$ cat src/rtl/rgb_led_fader.sv
// RGB LED fader: button-driven color/brightness modes, per-channel ramped fades,
// and a shared PWM counter whose duty is latched once per period.
module rgb_led_fader #(
  parameter int DUTY_W     = 7,
  parameter int NUM_COLOR  = 7,
  parameter int NUM_BRIGHT = 4,
  parameter int PWM_DIV    = 78,
  parameter int FADE_DIV   = 100_000
) (
  input  logic       clk,
  input  logic       reset_p,
  input  logic       short_press,
  input  logic       long_press,
  input  logic       timer_end,
  input  logic       fade_en,
  output logic [2:0] led,
  output logic [2:0] color_mode,
  output logic [1:0] brightness_mode,
  output logic       fading
);

  localparam int PWM_CW  = $clog2(PWM_DIV + 1);
  localparam int FADE_CW = $clog2(FADE_DIV + 1);

  localparam logic [DUTY_W-1:0]  FS          = DUTY_W'((2 ** DUTY_W) - 1);
  localparam logic [DUTY_W-1:0]  PWM_TOP     = DUTY_W'((2 ** DUTY_W) - 2);
  localparam logic [PWM_CW-1:0]  PWM_LAST    = PWM_CW'(PWM_DIV - 1);
  localparam logic [FADE_CW-1:0] FADE_LAST   = FADE_CW'(FADE_DIV - 1);
  localparam logic [2:0]         COLOR_LAST  = 3'(NUM_COLOR - 1);
  localparam logic [1:0]         BRIGHT_LAST = 2'(NUM_BRIGHT - 1);

  // Channel enables per color index, bit order {blue, green, red}.
  function automatic logic [2:0] color_mask(input logic [2:0] idx);
    logic [2:0] m;
    case (idx)
      3'd0:    m = 3'b001;
      3'd1:    m = 3'b010;
      3'd2:    m = 3'b100;
      3'd3:    m = 3'b011;
      3'd4:    m = 3'b110;
      3'd5:    m = 3'b101;
      3'd6:    m = 3'b111;
      default: m = 3'b000;
    endcase
    return m;
  endfunction

  // Each brightness step below the top divides the duty by four.
  function automatic logic [DUTY_W-1:0] level_scale(input logic on, input logic [1:0] level);
    int sh;
    sh = 2 * (NUM_BRIGHT - 1 - int'(level));
    if (!on || level == 2'd0) return '0;
    return FS >> sh;
  endfunction

  function automatic logic [DUTY_W-1:0] ramp(input logic [DUTY_W-1:0] cur,
                                             input logic [DUTY_W-1:0] tgt);
    if (cur < tgt) return cur + DUTY_W'(1);
    if (cur > tgt) return cur - DUTY_W'(1);
    return cur;
  endfunction

  logic [2:0]        mask_p0;
  logic [DUTY_W-1:0] target_p1 [3];
  logic [DUTY_W-1:0] cur_p2    [3];
  logic [DUTY_W-1:0] shadow_p3 [3];
  logic [FADE_CW-1:0] fade_cnt;
  logic               fade_step;
  logic [PWM_CW-1:0]  pwm_pre;
  logic               pwm_tick;
  logic [DUTY_W-1:0]  pwm_cnt;
  logic               pwm_wrap;

  // Stage p0: mode registers
  always_ff @(posedge clk or posedge reset_p) begin
    if (reset_p) begin
      color_mode      <= '0;
      brightness_mode <= '0;
    end else if (timer_end) begin
      brightness_mode <= '0;
    end else if (long_press) begin
      brightness_mode <= (brightness_mode == BRIGHT_LAST) ? 2'd0 : brightness_mode + 2'd1;
    end else if (short_press) begin
      color_mode <= (color_mode == COLOR_LAST) ? 3'd0 : color_mode + 3'd1;
    end
  end

  assign mask_p0 = color_mask(color_mode);

  // Stage p1: per-channel target
  always_ff @(posedge clk or posedge reset_p) begin
    if (reset_p) begin
      for (int i = 0; i < 3; i++) target_p1[i] <= '0;
    end else begin
      for (int i = 0; i < 3; i++) target_p1[i] <= level_scale(mask_p0[i], brightness_mode);
    end
  end

  assign fade_step = (fade_cnt == FADE_LAST);

  always_ff @(posedge clk or posedge reset_p) begin
    if (reset_p) fade_cnt <= '0;
    else         fade_cnt <= fade_step ? '0 : fade_cnt + FADE_CW'(1);
  end

  // Stage p2: current (possibly ramping) duty
  always_ff @(posedge clk or posedge reset_p) begin
    if (reset_p) begin
      for (int i = 0; i < 3; i++) cur_p2[i] <= '0;
    end else if (!fade_en) begin
      for (int i = 0; i < 3; i++) cur_p2[i] <= target_p1[i];
    end else if (fade_step) begin
      for (int i = 0; i < 3; i++) cur_p2[i] <= ramp(cur_p2[i], target_p1[i]);
    end
  end

  always_comb begin
    fading = 1'b0;
    for (int i = 0; i < 3; i++) begin
      if (cur_p2[i] != target_p1[i]) fading = 1'b1;
    end
  end

  assign pwm_tick = (pwm_pre == PWM_LAST);
  assign pwm_wrap = pwm_tick && (pwm_cnt == PWM_TOP);

  always_ff @(posedge clk or posedge reset_p) begin
    if (reset_p) begin
      pwm_pre <= '0;
      pwm_cnt <= '0;
    end else begin
      pwm_pre <= pwm_tick ? '0 : pwm_pre + PWM_CW'(1);
      if (pwm_tick) pwm_cnt <= pwm_wrap ? '0 : pwm_cnt + DUTY_W'(1);
    end
  end

  // Stage p3: duty frozen for a whole PWM period, then compared
  always_ff @(posedge clk or posedge reset_p) begin
    if (reset_p) begin
      for (int i = 0; i < 3; i++) shadow_p3[i] <= '0;
    end else if (pwm_wrap) begin
      for (int i = 0; i < 3; i++) shadow_p3[i] <= cur_p2[i];
    end
  end

  always_ff @(posedge clk or posedge reset_p) begin
    if (reset_p) begin
      led <= '0;
    end else begin
      for (int i = 0; i < 3; i++) led[i] <= (pwm_cnt < shadow_p3[i]);
    end
  end

endmodule
$ cat config.mk
export PLATFORM = ihp-sg13g2
export DESIGN_NAME = rgb_led_fader
export DESIGN_NICKNAME = d
export VERILOG_FILES = /design/src/rtl/rgb_led_fader.sv
export SDC_FILE = /design/constraint.sdc
export NUM_CORES = 1
export LEC_CHECK = 0
export BUFFER_PORTS_ARGS = -buffer_cell sg13g2_buf_2
export CAP_MARGIN = 20
export CORE_MARGIN = 25
export CORE_UTILIZATION = 40
export DETAILED_ROUTE_END_ITERATION = 8
export PLACE_DENSITY = 0.63
export SLEW_MARGIN = 10
export SYNTH_ARGS = -nofsm -noshare
export SYNTH_HDL_FRONTEND = slang
export SYNTH_SLANG_ARGS = --single-unit
$ cat constraint.sdc
create_clock -name clk -period 2.34 [get_ports clk]
set_input_delay 0.117 -clock clk [delete_from_list [all_inputs] [get_ports clk]]
set_output_delay 0.117 -clock clk [all_outputs]
set_load 0.05 [all_outputs]
$ cat ihp-sg13g2_excerpts/config.mk
# Excerpt of ihp-sg13g2/config.mk
# The design's config.mk overrides what is set with ?=.
export DONT_USE_CELLS += \
sg13g2_lgcp_1 \
sg13g2_sighold \
sg13g2_slgcp_1 \
sg13g2_dfrbp_2
export IO_PLACER_V ?= Metal2
export IO_PLACER_H ?= Metal3
export MIN_ROUTING_LAYER    ?= Metal2
export MAX_ROUTING_LAYER    ?= Metal5
$ cat ihp-sg13g2_excerpts/tech.lef
# Excerpt of ihp-sg13g2/lef/sg13g2_tech.lef
LAYER Metal2
  TYPE ROUTING ;
  DIRECTION VERTICAL ;
  PITCH 0.48 ;
  WIDTH 0.20 ;
END Metal2
LAYER Metal3
  TYPE ROUTING ;
  DIRECTION HORIZONTAL ;
  PITCH 0.42 ;
  WIDTH 0.20 ;
END Metal3
LAYER Metal4
  TYPE ROUTING ;
  DIRECTION VERTICAL ;
  PITCH 0.48 ;
  WIDTH 0.20 ;
END Metal4
LAYER Metal5
  TYPE ROUTING ;
  DIRECTION HORIZONTAL ;
  PITCH 0.42 ;
  WIDTH 0.20 ;
END Metal5
# Excerpt of ihp-sg13g2/lef/sg13g2_stdcell.lef
SITE CoreSite
  CLASS CORE ;
  SIZE 0.48 BY 3.78 ;
END CoreSite
$ cat ihp-sg13g2_excerpts/setRC.tcl
# Excerpt of ihp-sg13g2/setRC.tcl
# kohm/um and pF/um, for estimates until the routed wires are extracted.
set_layer_rc -layer Metal2 -resistance 2.53519E-03 -capacitance 1.69121E-04
set_layer_rc -layer Metal3 -resistance 1.54329E-03 -capacitance 1.82832E-04
set_layer_rc -layer Metal4 -resistance 6.31424E-04 -capacitance 1.66454E-04
set_layer_rc -layer Metal5 -resistance 6.84051E-04 -capacitance 8.57431E-05
set_wire_rc -signal -resistance 2.07259E-03 -capacitance 1.73072E-04
set_wire_rc -clock -resistance 2.48603E-03 -capacitance 1.44812E-04
$ cat ihp-sg13g2_excerpts/cells.lib
/* Excerpt of the cell library that the flow read, with its values unchanged. Cells: for some kinds
   of gate, the type with the most total area after synthesis of run 1. Some cells of the worst
   setup path after layout of run 1 are included. Delay tables are given for some arcs of that path,
   cut to the rows and columns near its slews and loads. Everything else is left out. */
/* ihp-sg13g2/lib/sg13g2_stdcell_typ_1p20V_25C.lib */
library (sg13g2_stdcell_typ_1p20V_25C) {
  delay_model : table_lookup;
  capacitive_load_unit (1,pf);
  leakage_power_unit : "1pW";
  time_unit : "1ns";
  voltage_unit : "1V";
  nom_temperature : 25;
  nom_voltage : 1.2;
  operating_conditions (sg13g2_stdcell_typ_1p20V_25C) {
    process : 1;
    temperature : 25;
    voltage : 1.2;
  }
  lu_table_template (TIMING_DELAY_7x7ds1) {
    variable_1 : input_net_transition;
    variable_2 : total_output_net_capacitance;
  }
  cell (sg13g2_a21oi_1) {
    area : 9.072;
    cell_leakage_power : 114.477;
    pin (Y) {
      direction : "output";
      function : "!((A1*A2)+B1)";
    }
    pin (A1) {
      direction : "input";
      capacitance : 0.00301392;
    }
    pin (A2) {
      direction : "input";
      capacitance : 0.00304949;
    }
    pin (B1) {
      direction : "input";
      capacitance : 0.00287829;
    }
  }
  cell (sg13g2_buf_1) {
    area : 7.2576;
    pin (X) {
      direction : "output";
      function : "A";
      timing () {
        related_pin : "A";
        timing_sense : positive_unate;
        timing_type : combinational;
        cell_rise (TIMING_DELAY_7x7ds1) {
          index_1 ("0.0186, 0.0966, 0.174, 0.3294");
          index_2 ("0.001, 0.0234, 0.039, 0.0648");
          values ( \
            "0.0497009, 0.115315, 0.158891, 0.230819", \
            "0.0829743, 0.149228, 0.192875, 0.26469", \
            "0.103788, 0.170779, 0.214343, 0.286279", \
            "0.132908, 0.202704, 0.246186, 0.317797" \
          );
        }
      }
    }
    pin (A) {
      direction : "input";
      capacitance : 0.00226339;
    }
  }
  cell (sg13g2_dfrbpq_1) {
    area : 48.9888;
    cell_leakage_power : 510.516;
    pin (Q) {
      direction : "output";
      function : "IQ";
    }
    pin (CLK) {
      direction : "input";
      capacitance : 0.00276968;
    }
    pin (D) {
      direction : "input";
      capacitance : 0.00141962;
    }
    pin (RESET_B) {
      direction : "input";
      capacitance : 0.00508666;
    }
    ff (IQ,IQN) {
      clear : "RESET_B'";
      clocked_on : "CLK";
      next_state : "D";
    }
  }
  cell (sg13g2_mux2_1) {
    area : 18.144;
    cell_leakage_power : 246.339;
    pin (X) {
      direction : "output";
      function : "(!S*A0)+(S*A1)";
      timing () {
        related_pin : "A0";
        timing_sense : positive_unate;
        timing_type : combinational;
        cell_fall (TIMING_DELAY_7x7ds1) {
          index_1 ("0.0186, 0.0966");
          index_2 ("0.001, 0.0234, 0.039");
          values ( \
            "0.0971854, 0.171616, 0.209093", \
            "0.128783, 0.204304, 0.241968" \
          );
        }
      }
    }
    pin (A0) {
      direction : "input";
      capacitance : 0.00278055;
    }
    pin (A1) {
      direction : "input";
      capacitance : 0.00288461;
    }
    pin (S) {
      direction : "input";
      capacitance : 0.00505031;
    }
  }
  cell (sg13g2_nand3_1) {
    area : 9.072;
    pin (Y) {
      direction : "output";
      function : "!(A*B*C)";
      timing () {
        related_pin : "C";
        timing_sense : negative_unate;
        timing_type : combinational;
        cell_fall (TIMING_DELAY_7x7ds1) {
          index_1 ("0.0966, 0.174");
          index_2 ("0.001, 0.0234");
          values ( \
            "0.0828929, 0.223763", \
            "0.099889, 0.250183" \
          );
        }
      }
    }
    pin (A) {
      direction : "input";
      capacitance : 0.00287977;
    }
    pin (B) {
      direction : "input";
      capacitance : 0.00300949;
    }
    pin (C) {
      direction : "input";
      capacitance : 0.00297917;
    }
  }
  cell (sg13g2_nor2_1) {
    area : 7.2576;
    cell_leakage_power : 82.9235;
    pin (Y) {
      direction : "output";
      function : "!(A+B)";
    }
    pin (A) {
      direction : "input";
      capacitance : 0.00304068;
    }
    pin (B) {
      direction : "input";
      capacitance : 0.00291906;
    }
  }
  cell (sg13g2_or2_1) {
    area : 9.072;
    pin (X) {
      direction : "output";
      function : "(A+B)";
      timing () {
        related_pin : "B";
        timing_sense : positive_unate;
        timing_type : combinational;
        cell_fall (TIMING_DELAY_7x7ds1) {
          index_1 ("0.174, 0.3294, 0.6408");
          index_2 ("0.001, 0.0234");
          values ( \
            "0.140645, 0.207804", \
            "0.173712, 0.24389", \
            "0.219241, 0.296161" \
          );
        }
      }
    }
    pin (A) {
      direction : "input";
      capacitance : 0.00246875;
    }
    pin (B) {
      direction : "input";
      capacitance : 0.00229712;
    }
  }
}
### The excerpt's cells in the synthesized netlist of run 1

Instances and area
* dfrbpq_1: count 90, area of all instances 4409.0 sq um
* mux2_1: count 24, area of all instances 435.5 sq um
* nor2_1: count 57, area of all instances 413.7 sq um
* a21oi_1: count 42, area of all instances 381.0 sq um
* nand3_1: count 29, area of all instances 263.1 sq um
* buf_1: count 24, area of all instances 174.2 sq um
* or2_1: count 11, area of all instances 99.8 sq um
* types not in the excerpt (27): count 303, area of all instances 3133.2 sq um
* all cells: count 580, area of all instances 9309.5 sq um

### Worst setup path after layout of run 1, arc by arc

Extracted parasitics: loads include the wires, and delays are computed at the effective capacitance, not at the whole load.

* path type: reg2reg
* launch clock arrival: 0.2944 ns

Arcs
* dfrbpq_1: timing arc CLK -> Q, transitions rise -> rise, input wire delay 0.0000 ns, input transition 0.0284 ns, load 0.0185 pF, arc delay 0.2120 ns, output arrival 0.5064 ns
* nand4_1: timing arc B -> Y, transitions rise -> fall, input wire delay 0.0001 ns, input transition 0.0828 ns, load 0.0155 pF, arc delay 0.2110 ns, output arrival 0.7175 ns
* or2_1: timing arc B -> X, transitions fall -> fall, input wire delay 0.0001 ns, input transition 0.2002 ns, load 0.0110 pF, arc delay 0.1763 ns, output arrival 0.8939 ns
* nor3_2: timing arc A -> Y, transitions fall -> rise, input wire delay 0.0001 ns, input transition 0.0540 ns, load 0.0297 pF, arc delay 0.2098 ns, output arrival 1.1038 ns
* buf_1: timing arc A -> X, transitions rise -> rise, input wire delay 0.0006 ns, input transition 0.2212 ns, load 0.0194 pF, arc delay 0.1682 ns, output arrival 1.2727 ns
* nor2b_2: timing arc B_N -> Y, transitions rise -> rise, input wire delay 0.0002 ns, input transition 0.0891 ns, load 0.0254 pF, arc delay 0.1849 ns, output arrival 1.4578 ns
* buf_1: timing arc A -> X, transitions rise -> rise, input wire delay 0.0004 ns, input transition 0.1243 ns, load 0.0360 pF, arc delay 0.1918 ns, output arrival 1.6499 ns
* nand3_1: timing arc C -> Y, transitions rise -> fall, input wire delay 0.0005 ns, input transition 0.1524 ns, load 0.0033 pF, arc delay 0.1104 ns, output arrival 1.7609 ns
* mux2_1: timing arc A0 -> X, transitions fall -> fall, input wire delay 0.0000 ns, input transition 0.0683 ns, load 0.0030 pF, arc delay 0.1239 ns, output arrival 1.8848 ns
* and2_1: timing arc A -> X, transitions fall -> fall, input wire delay 0.0000 ns, input transition 0.0357 ns, load 0.0016 pF, arc delay 0.0652 ns, output arrival 1.9501 ns

* data arrival time: 1.9501 ns
* data required time: 2.5217 ns
* path slack: 0.5716 ns

==> results.txt, run 1 <==
Status -> complete, but fails checks
Placer Congestion -> 0.477
Most used routing layer -> Metal2
Synth area leader -> dfrbpq_1
Ant diodes -> 0
Hold endpoint -> brightness_mode[0]
Ys Warns -> 1
Crit end category -> flop
All-Layer GR Usage -> 4.82%
Top cell type's share of synthesized area -> 47.4%
CP Max Fanout -> 8
Io pins -> 15
Global-route Metal2 utilization -> 12.5%
Worst-Margin Slew -> 313 ps
1st-iter DRT viols -> 193
Leading post-synthesis cells by cell area -> dfrbpq_1 (47%), mux2_1 (4.7%), nor2_1 (4.4%)
First-pass detailed-route iteration total -> 4
Final Util -> 44.9%
Clock skew -> 4.13 ps
CP arrival -> 1950 ps
Fmax -> 565 MHz
Mean Syn Cell Area -> 16.1 um^2
Max Cap Violations -> 0
Clock insertion delay at the later pin of the skew report -> 300 ps
DR WL Metal3 -> 5990 um
Max-fanout violation count -> 1
Synth unique cells -> 34
Tmin final -> 1770 ps
Detail-routed via count per cell -> 6.44
Final WL -> 14,400 um
HP Start -> long_press
Die boundary height -> 203 um
Worst setup path category -> reg -> reg
Seq/Total Area, Yosys -> 47.4%
HP Class -> in -> reg
CTS sink cnt -> 90
Mapped cell area -> 9310 um^2
Pin count of the biggest net entering global routing -> 17
Die area -> 41,000 um^2
Min-Delay Path Depth -> 3
Required @ worst endpoint -> 2520 ps
Most frequent CP cell -> buf_1
Core ar. -> 22,400 um^2
Final hold vios -> 0
Post-synth top flop -> dfrbpq_1
RSZ-0062 raised after global routing -> false
WL Metal4 -> 318 um
CTS resizes -> 0
Clk root buf -> buf_8
Worst setup SP type -> flop
Vias in the first global route -> 3,928
Crit-path slowest cell -> dfrbpq_1
CTS tree -> done
Max Root-Sink Buffers -> 2
Port Buffers -> 14
Die width -> 203 um
Worst-path clk slew -> 30 ps
P per Cell Area -> 430 nW/um^2
Grt Metal3 use -> 7.34%
Final setup fails -> 0
Total global routing overflow -> 0
H-tree depth -> 4
Hpwl dp -> 10,700 um
Lkg Pwr -> 820 nW
CP peak stage delay -> 210 ps
Layout Nets -> 612
TAP cells -> 0
Slew Limit Fails -> 0
Final ANT Viol Nets -> 0
Most frequent cells after synthesis -> dfrbpq_1 (90), nor2_1 (57), a21oi_1 (42), nand2_1 (42), o21ai_1 (35)
Slew headroom -> 87.5%
Worst-case reg-to-reg path depth -> 9
Cells after synthesis -> 580
Drt wl/cell -> 23.6 um
Via count -> 3,929
TritonCTS buffer count -> 17
DRC viols -> 0
Row count -> 39
TNS Setup -> 0 ps
Initial Utilization -> 41.6%
RR Endpoint -> cur_p2[4]
Most common cell in the netlist -> dfrbpq_1
Reg2Reg Launch Point -> fade_cnt[0]
Initial antenna violation count -> 0
R2R setup slack -> 570 ps
Failing checks -> fanout limit
Crit path cell chain -> nand4_1 > or2_1 > nor3_2 > buf_1 > nor2b_2 > buf_1 > nand3_1 > mux2_1 > and2_1
Share of cells above drive strength 1 -> 6.72%
Worst VDD drop -> 5730 uV
First-pass GRT wire length -> 23,900 um
Area Growth Syn to Fin -> 7.85%
Post-CTS setup buffers -> 0
Metal2 WL -> 8080 um
Net Count, Synth -> 586
Yosys reg bits -> 90
Metal4 usage -> 0%
Period Utilization, post-route -> 75.6%
-- power by group --
group          internal [mW]  switching, mW  total [mW]
clock                   1.03          0.465        1.49
sequential              2.22          0.105        2.32
combinational          0.207          0.296       0.504
total                   3.45          0.866        4.32
-- worst max-delay path, delay by kind of cell, from the launching register on --
kind | cells | cell delay [ps]
and+or+nand+nor | 6 | 960
DFF | 1 | 210
muxes | 1 | 120
buffers and inverters | 2 | 360
-- layout by cell type (no fill, tap or decap), types with 7 or more instances in the layout --
| cell | synthesis | layout |
|---|---|---|
| and3_1 | 7 | 7 |
| a221oi_1 | 12 | 12 |
| nor3_1 | 28 | 28 |
| inv_1 | 30 | 36 |
| buf_16 | 0 | 16 |
| nor2b_1 | 17 | 17 |
| nor2_1 | 57 | 57 |
| nand3b_1 | 7 | 7 |
| a21o_1 | 7 | 7 |
| buf_2 | 8 | 16 |
| nand2b_1 | 18 | 18 |
| mux2_1 | 24 | 24 |
| xor2_1 | 13 | 13 |
| or2_1 | 11 | 11 |
| xnor2_1 | 24 | 24 |
| o21ai_1 | 35 | 35 |
| dfrbpq_1 | 90 | 90 |
| buf_1 | 24 | 33 |
| a21oi_1 | 42 | 42 |
| nand3_1 | 29 | 29 |
| and2_1 | 11 | 11 |
| nand2_1 | 42 | 42 |
| nand4_1 | 10 | 10 |
-- how the worst max path moves through the flow --
stage,startpoint,to,depth (start not counted)
6_report,fade_cnt[0],cur_p2[4],9
5_1_grt,fade_cnt[0],cur_p2[4],9
4_1_cts,fade_cnt[0],cur_p2[4],9
3_5_place_dp,fade_cnt[0],cur_p2[4],9
3_3_place_gp,fade_cnt[0],cur_p2[4],9
2_1_floorplan,reset_p,brightness_mode[0],1
-- registers in the layout, summed over array words and instances, names as in the netlist --
register	flops
brightness_mode	2
color_mode	3
cur_p2	21
fade_cnt	17
led	3
pwm_cnt	7
pwm_pre	7
shadow_p3	21
target_p1	9
-- per-layer routing --
metal	vias up	share of wire (%)
Metal1	2096	-
Metal3	65	42
Metal4	0	2.2
Metal2	1768	56
Metal5	-	0
-- metrics by stage --
stage | hold WS, ps | total power [mW] | worst slack [ps] | std cells | area (um^2)
floorplan | 173 | 2.76 | 460 | 580 | 9310
global placement | 248 | 2.83 | 653 | 586 | 9240
detailed placement | 251 | 2.84 | 609 | 586 | 9240
CTS | 2.60 | 4.35 | 553 | 610 | 10000
global route | 3.48 | 4.47 | 362 | 610 | 10000
finish | 19.7 | 4.32 | 572 | 610 | 10000
-- repair_timing --
item                                    CTS  global route
hold buffers                              1             0
hold endpoints to repair                  2             0
endpoints found under the setup margin    0             0
-- cells by family after synthesis --
kind of cell | after synthesis | share of synthesized area [%]
XOR/XNOR | 37 | 5.77
AND/OR/NAND/NOR | 252 | 24.1
buffers and inverters | 73 | 6.61
flip-flops | 90 | 47.4
multiplexers | 26 | 5.11
AO/OA/AOI/OAI | 102 | 11.0
-- layout make-up --
type | count | area, um^2
multi-input combinational | 417 | 4290
sequential | 90 | 4410
clock inverter | 6 | 32.7
fill | 1328 | 12300
timing repair buffer | 50 | 401
inverter | 30 | 163
clock buffer | 17 | 749
Note: power is estimated with default switching activity, not from simulation.
==> inputs of run 2 (changes only) <==
Settings changed: PLACE_DENSITY 0.63 to 0.65.
Clock period 2.34 ns to 1.6 ns, I/O delays scaled along.
==> run 2 against run 1 <==
The run still ends with fanout limit unresolved; routed wire length increased by 0.59%; first-iteration DRC count decreased by 25%; clock power increased by 46%; count of clock-buffer cells in the layout unchanged; sequential cell count unchanged; final area increased by 2.7%; die area unchanged; critical path depth decreased by 3; critical endpoint is now fading; largest power group unchanged.
==> results.txt, run 2 (synthesized netlist as in run 1, its figures left out) <==
1st-iter DRT viols -> 144 (-25%)
Biggest regs -> cur_p2: 21 flops, shadow_p3: 21 flops, fade_cnt: 17 flops
Max Cap Violations -> 0 (unchanged)
First-pass detailed-route iteration total -> 4 (unchanged)
CP arrival -> 1380 ps (-570 ps)
Final WL -> 14,500 um (+0.59%)
TNS Setup -> 0 ps (unchanged)
Worst setup SP type -> flop
Final ANT Viol Nets -> 0 (unchanged)
TritonCTS buffer count -> 17 (unchanged)
All-Layer GR Usage -> 4.88% (+0.063 points)
Core ar. -> 22,400 um^2 (unchanged)
Commonest cells after routing, fill and taps aside -> dfrbpq_1 (90), nor2_1 (57), buf_1 (48)
Clock skew -> 3.77 ps (-0.364 ps)
DRC viols -> 0 (unchanged)
Max-fanout violation count -> 1 (unchanged)
Row count -> 39 (unchanged)
Max Root-Sink Buffers -> 2 (unchanged)
Commonest non-fill, non-tap cell in the layout -> dfrbpq_1
Non-Filler Instances -> 634 (+3.9%)
CTS tree -> done
TAP cells -> 0 (unchanged)
Worst-path clk slew -> 30 ps (about the same)
RSZ-0062 raised after global routing -> false
Area Growth Syn to Fin -> 10.7%
Clk root buf -> buf_8
Setup ws final -> 144 ps (-427 ps)
Initial Utilization -> 41.6% (unchanged)
Slew headroom -> 85.9% (-1.6 points)
Status -> complete, but fails checks
Final hold vios -> 0 (unchanged)
Placer Congestion -> 0.476 (-0.25%)
Share of cells above drive strength 1 -> 8.36% (+1.6 points)
Worst setup path category -> reg -> out
First-pass GRT wire length -> 24,400 um (+2.1%)
Final Util -> 46.1% (+1.2 points)
H-tree depth -> 4 (unchanged)
Fmax -> 687 MHz
CP Max Fanout -> 7 (-1)
Clock insertion delay at the later pin of the skew report -> 290 ps (about the same)
Ant diodes -> 0 (unchanged)
Pin count of the biggest net entering global routing -> 17 (unchanged)
Detail-routed via count per cell -> 6.29 (-2.4%)
Drt wl/cell -> 22.8 um (-3.2%)
Placed Cells -> 598 (+2.0%)
Worst-Margin Slew -> 352 ps (+39.3 ps)
Lkg Pwr -> 807 nW (-1.7%)
Slew Limit Fails -> 0 (unchanged)
Total global routing overflow -> 0 (unchanged)
CTS sink cnt -> 90 (unchanged)
Die area -> 41,000 um^2 (unchanged)
Failing checks -> fanout limit
HP Class -> in -> async
Layout Nets -> 636 (+3.9%)
Port Buffers -> 14 (unchanged)
Period Utilization, post-route -> 91.0%
Die boundary height -> 203 um (unchanged)
Worst VDD drop -> 11,000 uV (+92%)
Crit end category -> output port
Vias in the first global route -> 4,029 (+2.6%)
Via count -> 3,987 (+1.5%)
Required @ worst endpoint -> 1520 ps (-1000 ps)
Initial antenna violation count -> 0 (unchanged)
Io pins -> 15 (unchanged)
Final setup fails -> 0 (unchanged)
Die width -> 203 um (unchanged)
Hpwl dp -> 10,900 um (+1.7%)
P per Cell Area -> 619 nW/um^2 (+44%)
FILL cells -> 1,322 (-0.45%)
Tmin final -> 1460 ps
Pre-CTS setup slack -> 75.0 ps (-534 ps)
-- run 2: changes by cell type in the layout (fill, tap and decap cells not counted) --
cell,change
inv_2,+1
buf_4,+1
nand2b_2,+1
buf_8,+2
dlygate4sd3_1,+2
nand2b_1,-1
buf_2,+4
nor3_1,-3
inv_1,-1
nor3_2,+3
buf_1,+15
-- run 2: power by group --
group / internal [mW] / switching (mW)
clock: 1.51 / 0.677
combinational: 0.338 / 0.464
sequential: 3.24 / 0.156
-- run 2: layer usage --
layer / GRT usage (%) / routed length, um
Metal4: 0.0845 / 376
Metal3: 7.99 / 6470
Metal5: 0 / 0
Metal2: 11.9 / 7620
-- run 2: through the flow --
| stage | hold slack (ps) | power, mW | instance area (um^2) |
|---|---|---|---|
| detailed placement | 214 | 4.18 | 9360 |
| floorplan | 136 | 4.04 | 9310 |
| global placement | 211 | 4.15 | 9360 |
| CTS | 25.5 | 6.40 | 10200 |
| finish | 50.5 | 6.38 | 10300 |
| global route | 31.7 | 6.62 | 10300 |
-- run 2: layout make-up --
class,instances,area [um^2],area share (%)
Sequential cell,90,4410,42.8
Timing Repair Buffer,74,640,6.21
Clock inverter,6,32.7,0.317
Clock buffer,17,749,7.27
Inverter,30,165,1.60
Multi-Input combinational cell,417,4310,41.8
-- run 2: final timing paths --
path | startpoint | end | slack [ps] | cells past startpoint
setup / recovery | cur_p2[15] | fading | 140 | 6
hold / removal | reset_p | color_mode[1] | 50 | 2
setup reg to reg | fade_cnt[0] | cur_p2[4] | 150 | 8
hold reg to reg | fade_cnt[4] | fade_cnt[4] | 280 | 1
max in group asynchronous | reset_p | cur_p2[4] | 1020 | 4
min in group clk | long_press | brightness_mode[1] | 60 | 4
-- run 2: worst max-delay path, stage by stage, from the launching register on --
cell and delay (ps):
dfrbpq_1 260, nand3_1 190, mux2_1 160, a221oi_1 90, buf_2 120, nand3_1 120
buf_4 140
-- run 2: what timing repair did --
action                     in CTS  in global routing
pin swaps                       1                  2
gates resized for setup         0                  9
setup endpoints to repair       1                 13
hold buffers                    3                  0
hold endpoints to repair        4                  0
setup buffers                   2                  8
